**src/rtl/memory_access_sequencer_pkg.sv**
```systemverilog
// Shared core types: memory controller modes, funct3 access codes, sequencer states.
package JZJCoreFTypes;

  typedef enum logic [1:0] {
    MEM_NOP           = 2'd0,
    MEM_LOAD          = 2'd1,
    MEM_STORE_PRELOAD = 2'd2,
    MEM_STORE         = 2'd3
  } MemoryMode_t;

  typedef logic [2:0] Funct3_t;

  localparam Funct3_t FUNCT3_B  = 3'b000;
  localparam Funct3_t FUNCT3_H  = 3'b001;
  localparam Funct3_t FUNCT3_W  = 3'b010;
  localparam Funct3_t FUNCT3_BU = 3'b100;
  localparam Funct3_t FUNCT3_HU = 3'b101;

  typedef enum logic [2:0] {
    IDLE      = 3'd0,
    LOAD      = 3'd1,
    LOAD_WAIT = 3'd2,
    PRELOAD   = 3'd3,
    STORE     = 3'd4,
    RESPOND   = 3'd5,
    FAULT     = 3'd6
  } MemSeqState_t;

  function automatic logic is_legal_load(input Funct3_t f3);
    return (f3 == FUNCT3_B) || (f3 == FUNCT3_H) || (f3 == FUNCT3_W) ||
           (f3 == FUNCT3_BU) || (f3 == FUNCT3_HU);
  endfunction

  function automatic logic is_legal_store(input Funct3_t f3);
    return (f3 == FUNCT3_B) || (f3 == FUNCT3_H) || (f3 == FUNCT3_W);
  endfunction

endpackage

```
**src/rtl/memory_access_sequencer_load_formatter.sv**
```systemverilog
// Selects and extends the addressed byte/halfword/word of a raw memory word.
module load_formatter
  import JZJCoreFTypes::*;
(
  input  Funct3_t     funct3,
  input  logic [1:0]  offset,
  input  logic [31:0] word,
  output logic [31:0] result
);

  logic [7:0]  byte_sel;
  logic [15:0] half_sel;

  always_comb begin
    byte_sel = word[{offset, 3'b000} +: 8];
    // Halfwords are only legal on even offsets; the controller flags odd ones.
    half_sel = offset[1] ? word[31:16] : word[15:0];
    case (funct3)
      FUNCT3_B:  result = {{24{byte_sel[7]}}, byte_sel};
      FUNCT3_BU: result = {24'h000000, byte_sel};
      FUNCT3_H:  result = {{16{half_sel[15]}}, half_sel};
      FUNCT3_HU: result = {16'h0000, half_sel};
      FUNCT3_W:  result = word;
      default:   result = 32'h00000000;
    endcase
  end

endmodule

```
**src/rtl/memory_access_sequencer.sv**
```systemverilog
// Load/store sequencer between control unit and memory controller.
// Optional macro MEMSEQ_FAST_WORD_STORE_EN: aligned sw skips the PRELOAD cycle.
module memory_access_sequencer
  import JZJCoreFTypes::*;
(
  input  logic        clock,
  input  logic        reset,
  input  logic        reqValid,
  output logic        reqReady,
  input  logic        reqIsStore,
  input  Funct3_t     funct3,
  input  logic [1:0]  accessOffset,
  output MemoryMode_t memoryMode,
  input  logic        memoryUnalignedAccess,
  input  logic [31:0] memoryOutput,
  output logic [31:0] rdData,
  output logic        rdWriteEnable,
  output logic        done,
  output logic        fault
);

  MemSeqState_t state_reg, state_next;
  logic         is_store_reg;
  Funct3_t      funct3_reg;
  logic [1:0]   offset_reg;
  logic [31:0]  rd_data_reg;
  logic [31:0]  formatted;
  logic         accept;

  assign accept = (state_reg == IDLE) && reqValid;

  load_formatter u_load_formatter (
    .funct3 (funct3_reg),
    .offset (offset_reg),
    .word   (memoryOutput),
    .result (formatted)
  );

  always_ff @(posedge clock or negedge reset) begin
    if (!reset) begin
      state_reg    <= IDLE;
      is_store_reg <= 1'b0;
      funct3_reg   <= '0;
      offset_reg   <= '0;
      rd_data_reg  <= '0;
    end else begin
      state_reg <= state_next;
      if (accept) begin
        is_store_reg <= reqIsStore;
        funct3_reg   <= funct3;
        offset_reg   <= accessOffset;
      end
      if (state_reg == LOAD_WAIT) rd_data_reg <= formatted;
    end
  end

  always_comb begin
    state_next = state_reg;
    case (state_reg)
      IDLE: begin
        if (reqValid) begin
          if (reqIsStore) begin
            if (!is_legal_store(funct3)) state_next = FAULT;
`ifdef MEMSEQ_FAST_WORD_STORE_EN
            else if ((funct3 == FUNCT3_W) && (accessOffset == 2'b00)) state_next = STORE;
`endif
            else state_next = PRELOAD;
          end else begin
            state_next = is_legal_load(funct3) ? LOAD : FAULT;
          end
        end
      end
      LOAD:      state_next = memoryUnalignedAccess ? FAULT : LOAD_WAIT;
      LOAD_WAIT: state_next = RESPOND;
      PRELOAD:   state_next = memoryUnalignedAccess ? FAULT : STORE;
      STORE:     state_next = RESPOND;
      RESPOND:   state_next = IDLE;
      FAULT:     state_next = IDLE;
      default:   state_next = IDLE;
    endcase
  end

  always_comb begin
    memoryMode = MEM_NOP;
    case (state_reg)
      LOAD, LOAD_WAIT: memoryMode = MEM_LOAD;
      PRELOAD:         memoryMode = MEM_STORE_PRELOAD;
      STORE:           memoryMode = MEM_STORE;
      default:         memoryMode = MEM_NOP;
    endcase
  end

  assign reqReady      = (state_reg == IDLE);
  assign done          = (state_reg == RESPOND) || (state_reg == FAULT);
  assign fault         = (state_reg == FAULT);
  assign rdWriteEnable = (state_reg == RESPOND) && !is_store_reg;
  assign rdData        = rd_data_reg;

endmodule

```
**config.mk**
```make
export PLATFORM = ihp-sg13g2
export DESIGN_NAME = memory_access_sequencer
export DESIGN_NICKNAME = d
export VERILOG_FILES = /design/src/rtl/memory_access_sequencer_pkg.sv /design/src/rtl/memory_access_sequencer_load_formatter.sv /design/src/rtl/memory_access_sequencer.sv
export SDC_FILE = /design/constraint.sdc
export NUM_CORES = 1
export LEC_CHECK = 0
export ABC_AREA = 1
export BUFFER_PORTS_ARGS = -buffer_cell sg13g2_buf_2
export CAP_MARGIN = 5
export CELL_PAD_IN_SITES_DETAIL_PLACEMENT = 1
export CELL_PAD_IN_SITES_GLOBAL_PLACEMENT = 2
export CORE_ASPECT_RATIO = 1.25
export CORE_MARGIN = 20
export CORE_UTILIZATION = 25
export CTS_CLUSTER_DIAMETER = 150
export DETAILED_ROUTE_END_ITERATION = 6
export PLACE_DENSITY = 0.69
export SYNTH_ARGS = -nofsm -noshare
export SYNTH_HDL_FRONTEND = slang
export SYNTH_SLANG_ARGS = --single-unit
```
**constraint.sdc**
```tcl
create_clock -name clock -period 2.5 [get_ports clock]
set_input_delay 0.75 -clock clock [delete_from_list [all_inputs] [get_ports clock]]
set_output_delay 0.75 -clock clock [all_outputs]
set_load 0.05 [all_outputs]
```
==> results of run 1 <==
[layout make-up]
type,instances,share of cell area
timing repair buffer,107,0.178
multi-input combinational,204,0.347
inverter,34,0.0382
sequential,41,0.388
clock inverter,7,0.00736
clock buffer,9,0.0410
[worst paths after layout]
path | end | cells after the start | from
worst max-delay path | memoryMode[0] | 5 | state_reg[1]
worst min-delay path | rdData[7] | 2 | rdData[7]
worst max register to register | rdData[29] | 7 | funct3_reg[1]
worst min register to register | rdData[7] | 2 | rdData[7]
max in group asynchronous | rdData[22] | 3 | reset
min in group asynchronous | offset_reg[0] | 1 | reset
[cell usage in the layout (no fill, tap or decap), types with 2 or more instances in the layout]
cell      count
a21oi_1      42
a21oi_2      10
a22oi_1      20
buf_1        28
buf_2        79
buf_8         9
dfrbpq_1     41
inv_1        38
inv_4         2
nand2_1      63
nand2_2       3
nand3_1       2
nor2_1       36
nor2_2        2
nor3_1        3
nor3_2        2
o21ai_1      16
[metrics by stage]
step           setup slack [ps]  hold WS (ps)   util
2_1_floorplan               920           289      -
3_3_place_gp                858           287  0.307
3_5_place_dp                821           290  0.307
4_1_cts                     711           299  0.323
5_1_grt                     625           312  0.323
6_report                    746           291  0.323
[layer usage]
layer / vias up / routed length [um]
Metal1: 1210 / -
Metal2: 1023 / 6190
Metal3: 17 / 5210
Metal4: 0 / 97
Metal5: - / 0
[where the power goes]
part	switching [mW]	internal, mW
Sequential	0.133	1.35
Clock	0.192	0.273
Combinational	1.14	0.467
Total	1.47	2.09
[logic make-up after synthesis]
logic type	Yosys count
AO/OA/AOI/OAI	88
AND/OR/NAND/NOR	115
multiplexers	1
flip-flops	41
buffers and inverters	48
[worst max-delay path: stages, from the launching register on]
cell      delay [ps]
dfrbpq_1         220
nand2_1          130
nor2_2           160
a21oi_1          100
o21ai_1           70
buf_2            170
==> flow_metrics.py, run 1 <==
metrics = {
    "run_status": {
        "status": "completed",
    },
    "floorplan": {
        "die_h_um": 184,
        "placementRows": 37,
        "core_area_um2": 16000,
        "dieWidth_um": 155,
        "start_util": 0.258,
        "die_area_um2": 28500,
        "io_pins": 80,
        "num_tap_cells": 0,
    },
    "synth": {
        "synth-simple-area-share": 0.215,
        "yosysMostFrequentCell": "nand2_1",
        "yosysSeqAreaShare": 0.485,
        "synth_nets": 335,
        "synth_comb_area_leader": "simple AND/OR/NAND/NOR gates",
        "netlist_instances": 293,
        "synth-compound-area-share": 0.215,
        "syn-cell-area_um2": 4140,
        "yosys_register_bits": 41,
        "synth_top_area_share": 0.485,
        "yosys_warnings": 1,
        "yosysUniqueCellTypes": 24,
        "synth_xor_area_frac": 0,
        "yosys-top-cells-area": "dfrbpq_1, nand2_1, a21oi_1",
        "synthTopCellsByCount": "nand2_1, a21oi_1, dfrbpq_1",
        "postSynthAreaPerCell_um2": 14.1,
        "synth_mux_area_frac": 0.00438,
        "ys.flop_type": "dfrbpq_1",
        "synth_top_cell_by_area": "dfrbpq_1",
    },
    "placed_design": {
        "gp_congestion": 0.540,
        "io_buffers": 79,
        "placed_cell_area_um2": 4920,
        "placed_cells": 386,
        "post-dp-hpwl_um": 9580,
    },
    "clock_tree": {
        "hold_buffers": 0,
        "postCtsSetupBuffers": 0,
        "cts_resized": 0,
        "cts-buffers-inserted": 9,
        "cts_tree": "built",
        "clk_latency_ps": 180,
        "cts.clk_slew.worst_paths_ps": 30,
        "root_buffer": "buf_8",
        "clockBufferDepth": 2,
        "cts_htree_levels": 3,
        "cts_sinks": 41,
    },
    "sta": {
        "drv_fanout": 0,
        "finalCritPeriodShare": 0.702,
        "hold_viol": 0,
        "tightest_slew_ps": 404,
        "tns_ps": 0,
        "post-route-min-period_ps": 1750,
        "rsz0062_at_grt": "no",
        "fin_skew_ps": 3.39,
        "drv_slew": 0,
        "setup_viol": 0,
        "max_slew_margin": 0.839,
        "fmax_mhz": 570,
    },
    "worst_setup_path": {
        "regToRegSetupSlack_ps": 1080,
        "critPathMaxFanout": 7,
        "start_kind": "register",
        "worstPathArrival_ps": 1000,
        "cp-end-kind": "primary output",
        "crit_required_ps": 1750,
        "critical_path_class": "register to primary output",
    },
    "min_path": {
        "hold_class": "register to register",
    },
    "pwr": {
        "p_total_mw": 3.56,
        "ir_drop_mv": 4.17,
        "p_per_area_nw_per_um2": 687,
        "p_leak_nw": 665,
    },
    "final_layout": {
        "final_cells": 402,
        "syn2layout_area_growth_pct": 25.0,
        "multiInputGateArea_um2": 1800,
        "antenna_cells": 0,
        "ff_latch_area_um2": 2010,
        "drive_gt1_frac": 0.271,
        "nets": 439,
        "largest_reg_flops": 32,
        "fin_area_um2": 5170,
        "fillCellCount": 1227,
    },
    "flow_run": {
        "drv_cap": 0,
    },
    "detailed_routing": {
        "drt_first_pass_iters": 4,
        "routed_wl_um": 11500,
        "post_drt_wl_per_cell_um": 28.6,
        "ant_nets": 0,
        "vias": 2250,
        "viasPerCell": 5.60,
        "drt_iter0_drc": 97,
        "drc": 0,
    },
    "global_route": {
        "grt_start_max_net_pins": 9,
        "grt.metal4_usage": 0,
        "grtUsagemetal3": 0.0903,
        "grtUsageTotal": 0.0563,
        "grt_pass1_vias": 2481,
        "grt-ovfl-total": 0,
        "antenna_found_initial": 0,
        "busiest_layer": "Metal2",
        "grtUsagemetal2": 0.141,
        "grt_pass1_wl_um": 17100,
    },
}
Note: power is estimated with default switching activity, not from simulation.
==> inputs of run 2 (changes only) <==
clock period = 1.7 ns   (was 2.5 ns; I/O delays follow)
==> flow_metrics.py, run 2 (synthesized netlist as in run 1, its figures left out) <==
metrics = {
    "placed_design": {
        "placed_cells": 388,
        "gp_congestion": 0.537,
        "placed_cell_area_um2": 4950,
        "post-dp-hpwl_um": 9620,
        "io_buffers": 79,
        "post-place-ws_ps": 239,
    },
    "floorplan": {
        "core_area_um2": 16000,
        "die_h_um": 184,
        "io_pins": 80,
        "die_area_um2": 28500,
        "num_tap_cells": 0,
        "start_util": 0.258,
        "dieWidth_um": 155,
        "placementRows": 37,
    },
    "final_layout": {
        "postLayoutCoreUtil": 0.324,
        "syn2layout_area_growth_pct": 25.6,
        "largest_reg_flops": 32,
        "drive_gt1_frac": 0.277,
        "nets": 441,
        "antenna_cells": 0,
        "ff_latch_area_um2": 2010,
        "layout_commonest_cell": "buf_2",
        "layout_common_cells": "buf_2, nand2_1, a21oi_1",
        "multiInputGateArea_um2": 1800,
        "fillCellCount": 1236,
        "fin_area_um2": 5200,
        "final_cells": 404,
    },
    "detailed_routing": {
        "drt_first_pass_iters": 4,
        "drt_iter0_drc": 68,
        "routed_wl_um": 11500,
        "drc": 0,
        "vias": 2219,
        "viasPerCell": 5.49,
        "post_drt_wl_per_cell_um": 28.5,
        "ant_nets": 0,
    },
    "pwr": {
        "p_total_mw": 5.24,
        "p_leak_nw": 662,
        "p_per_area_nw_per_um2": 1010,
        "ir_drop_mv": 6.87,
    },
    "clock_tree": {
        "postCtsSetupBuffers": 0,
        "cts_tree": "built",
        "clockBufferDepth": 2,
        "cts_resized": 0,
        "cts_sinks": 41,
        "cts-buffers-inserted": 9,
        "cts.clk_slew.worst_paths_ps": 30,
        "clk_latency_ps": 170,
        "root_buffer": "buf_8",
        "cts_htree_levels": 3,
        "hold_buffers": 0,
    },
    "min_path": {
        "hold_class": "register to register",
        "hold_end": "rdData[7]",
        "hold_depth": 2,
        "min_from": "rdData[7]",
    },
    "global_route": {
        "grt_pass1_vias": 2448,
        "grt-ovfl-total": 0,
        "antenna_found_initial": 0,
        "grt_pass1_wl_um": 17100,
        "grt_start_max_net_pins": 9,
        "grtUsageTotal": 0.0561,
    },
    "worst_setup_path": {
        "ff2ff_path_depth": 8,
        "max_stage_delay_ps": 220,
        "crit_required_ps": 1190,
        "cpLargestDelayFamily": "simple AND/OR/NAND/NOR gates",
        "regToRegSetupSlack_ps": 510,
        "r2r_start": "offset_reg[1]",
        "cp_cell_sequence": "nand2_1 > nor2_2 > a21oi_1 > o21ai_1 > buf_2",
        "cp-end-kind": "primary output",
        "critPathMaxFanout": 5,
        "critical_path_class": "register to primary output",
        "r2r_end": "rdData[16]",
        "start_kind": "register",
        "cp_slowest_cell": "dfrbpq_1",
        "worst-path-buf-inv": 1,
        "worstPathArrival_ps": 930,
    },
    "sta": {
        "timing.hold.ws_ps": 292,
        "timing.final.ws_setup_ps": 261,
        "tns_ps": 0,
        "fmax_mhz": 695,
        "finalCritPeriodShare": 0.846,
        "post-route-min-period_ps": 1440,
        "max_slew_margin": 0.850,
        "setup_viol": 0,
        "tightest_slew_ps": 376,
        "fin_skew_ps": 2.81,
        "hold_viol": 0,
        "drv_slew": 0,
        "rsz0062_at_grt": "no",
        "drv_fanout": 0,
    },
    "run_status": {
        "status": "completed",
    },
    "flow_run": {
        "drv_cap": 0,
    },
}
## run 2: area by class of cell
| cell class | instances | area share |
|---|---|---|
| Multi-Input combinational cell | 204 | 0.346 |
| Inverter | 34 | 0.0380 |
| Sequential cell | 41 | 0.386 |
| Timing Repair Buffer | 109 | 0.182 |
| Clock buffer | 9 | 0.0408 |
| Clock inverter | 7 | 0.00733 |
## run 2: layer usage
metal | routed length, um | up-vias | track usage | share of wire
Metal1 | - | 1219 | - | -
Metal2 | 6220 | 978 | 0.142 | 0.54
Metal3 | 5110 | 22 | 0.0887 | 0.44
Metal4 | 168 | 0 | 0 | 0.015
Metal5 | 0 | - | 0 | 0
## run 2: how the worst max path moves through the flow
stage	end	cells after the start	start	slack (ps)
final	memoryMode[0]	5	state_reg[1]	260
after global routing	memoryMode[0]	5	state_reg[1]	120
after CTS	memoryMode[0]	5	state_reg[1]	230
after detailed placement	rdData[16]	8	memoryOutput[31]	240
after global placement	rdData[16]	8	memoryOutput[31]	280
after floorplan	rdWriteEnable	2	state_reg[2]	360
## run 2: power breakdown
part	switching (mW)	internal (mW)
registers	0.202	1.98
clock network	0.266	0.401
logic	1.69	0.705
## run 2: tightest hold or removal path, stage by stage, from the launching register on
cell	delay, ps
dfrbpq_1	180
inv_1	30
a21oi_1	50
==> inputs of run 3 (changes only) <==
clock period = 1.4 ns   (was 1.7 ns; I/O delays follow)
==> flow_metrics.py, run 3 (synthesized netlist as in run 1, its figures left out) <==
metrics = {
    "detailed_routing": {
        "routed_wl_um": 11800,
        "viasPerCell": 5.58,
        "vias": 2266,
        "drt_iter0_drc": 94,
        "drt_first_pass_iters": 4,
        "post_drt_wl_per_cell_um": 29.0,
        "drc": 0,
        "ant_nets": 0,
    },
    "floorplan": {
        "dieWidth_um": 155,
        "start_util": 0.258,
        "core_area_um2": 16000,
        "die_area_um2": 28500,
        "io_pins": 80,
        "placementRows": 37,
        "die_h_um": 184,
        "num_tap_cells": 0,
    },
    "clock_tree": {
        "cts-buffers-inserted": 9,
        "cts_sinks": 41,
        "cts_resized": 0,
        "root_buffer": "buf_8",
        "clockBufferDepth": 2,
        "cts_htree_levels": 3,
        "hold_buffers": 0,
        "clk_latency_ps": 180,
        "postCtsSetupBuffers": 0,
        "cts.clk_slew.worst_paths_ps": 30,
        "cts_tree": "built",
    },
    "global_route": {
        "antenna_found_initial": 0,
        "grt-ovfl-total": 0,
        "grt_start_max_net_pins": 9,
        "grtUsageTotal": 0.0585,
        "grt_pass1_vias": 2523,
        "grt_pass1_wl_um": 17700,
    },
    "sta": {
        "max_slew_margin": 0.912,
        "finalCritPeriodShare": 0.912,
        "rsz0062_at_grt": "no",
        "hold_viol": 0,
        "post-route-min-period_ps": 1280,
        "timing.final.ws_setup_ps": 123,
        "drv_slew": 0,
        "fmax_mhz": 783,
        "drv_fanout": 0,
        "tightest_slew_ps": 221,
        "tns_ps": 0,
        "setup_viol": 0,
        "fin_skew_ps": 3.87,
    },
    "final_layout": {
        "layout_common_cells": "buf_2, nand2_1, a21oi_1",
        "nets": 443,
        "syn2layout_area_growth_pct": 26.2,
        "drive_gt1_frac": 0.283,
        "antenna_cells": 0,
        "layout_commonest_cell": "buf_2",
        "largest_reg_flops": 32,
        "final_cells": 406,
        "postLayoutCoreUtil": 0.326,
    },
    "worst_setup_path": {
        "worstPathArrival_ps": 860,
        "regToRegSetupSlack_ps": 230,
        "critical_path_class": "register to primary output",
        "start_kind": "register",
        "crit_required_ps": 980,
        "critPathMaxFanout": 7,
        "cp-end-kind": "primary output",
    },
    "pwr": {
        "p_leak_nw": 659,
        "ir_drop_mv": 9.98,
        "p_per_area_nw_per_um2": 1230,
    },
    "min_path": {
        "hold_class": "register to register",
    },
    "placed_design": {
        "io_buffers": 79,
        "gp_congestion": 0.538,
        "placed_cells": 390,
        "post-place-ws_ps": 153,
        "post-dp-hpwl_um": 9810,
    },
    "run_status": {
        "status": "completed",
    },
    "flow_run": {
        "drv_cap": 0,
    },
}
## run 3: changes by cell type in the layout (fill, tap and decap cells not counted), sizes merged
cell and change:
buf +2
## run 3: worst paths after layout
check | cells after the start | end | startpoint
worst min-delay path | 2 | rdData[7] | rdData[7]
worst min register to register | 2 | rdData[7] | rdData[7]
worst max register to register | 8 | rdData[12] | offset_reg[1]
min in group asynchronous | 1 | rdData[26] | reset
max in group asynchronous | 2 | rdData[22] | reset
worst max-delay path | 4 | memoryMode[1] | state_reg[2]
## run 3: area by class of cell
cell class / instances / area [um2]
multi-input cells: 204 / 1800
repair buffers: 111 / 967
inverters: 34 / 198
clock buffers: 9 / 212
flip-flops and latches: 41 / 2010
fillers: 1241 / 10800
clock inverters: 7 / 38.1
## run 3: critical path, cell delays in order (launching register included)
cell and delay [ps]:
dfrbpq_1 240, nor2_1 140, nand2_1 80, o21ai_1 50
buf_2 170
## run 3: power by group
| group | internal [mW] | total (mW) | switching (mW) |
|---|---|---|---|
| Combinational | 0.875 | 2.94 | 2.06 |
| Sequential | 2.41 | 2.65 | 0.244 |
| Clock | 0.487 | 0.825 | 0.338 |
| Total | 3.77 | 6.42 | 2.64 |
## run 3: layer usage
| metal | vias up | GRT usage | wire (um) |
|---|---|---|---|
| Metal1 | 1220 | - | - |
| Metal4 | 0 | 0 | 130 |
| Metal2 | 1025 | 0.148 | 6420 |
| Metal3 | 21 | 0.0926 | 5240 |
| Metal5 | - | 0 | 0 |
## run 3: stage by stage
step           total power [mW]  area, um2  hold slack (ps)
2_1_floorplan              4.69       4140              289
3_3_place_gp               5.60       4970              283
3_5_place_dp               5.65       4970              283
4_1_cts                    6.51       5220              292
5_1_grt                    6.85       5230              308
6_report                   6.42       5230              292
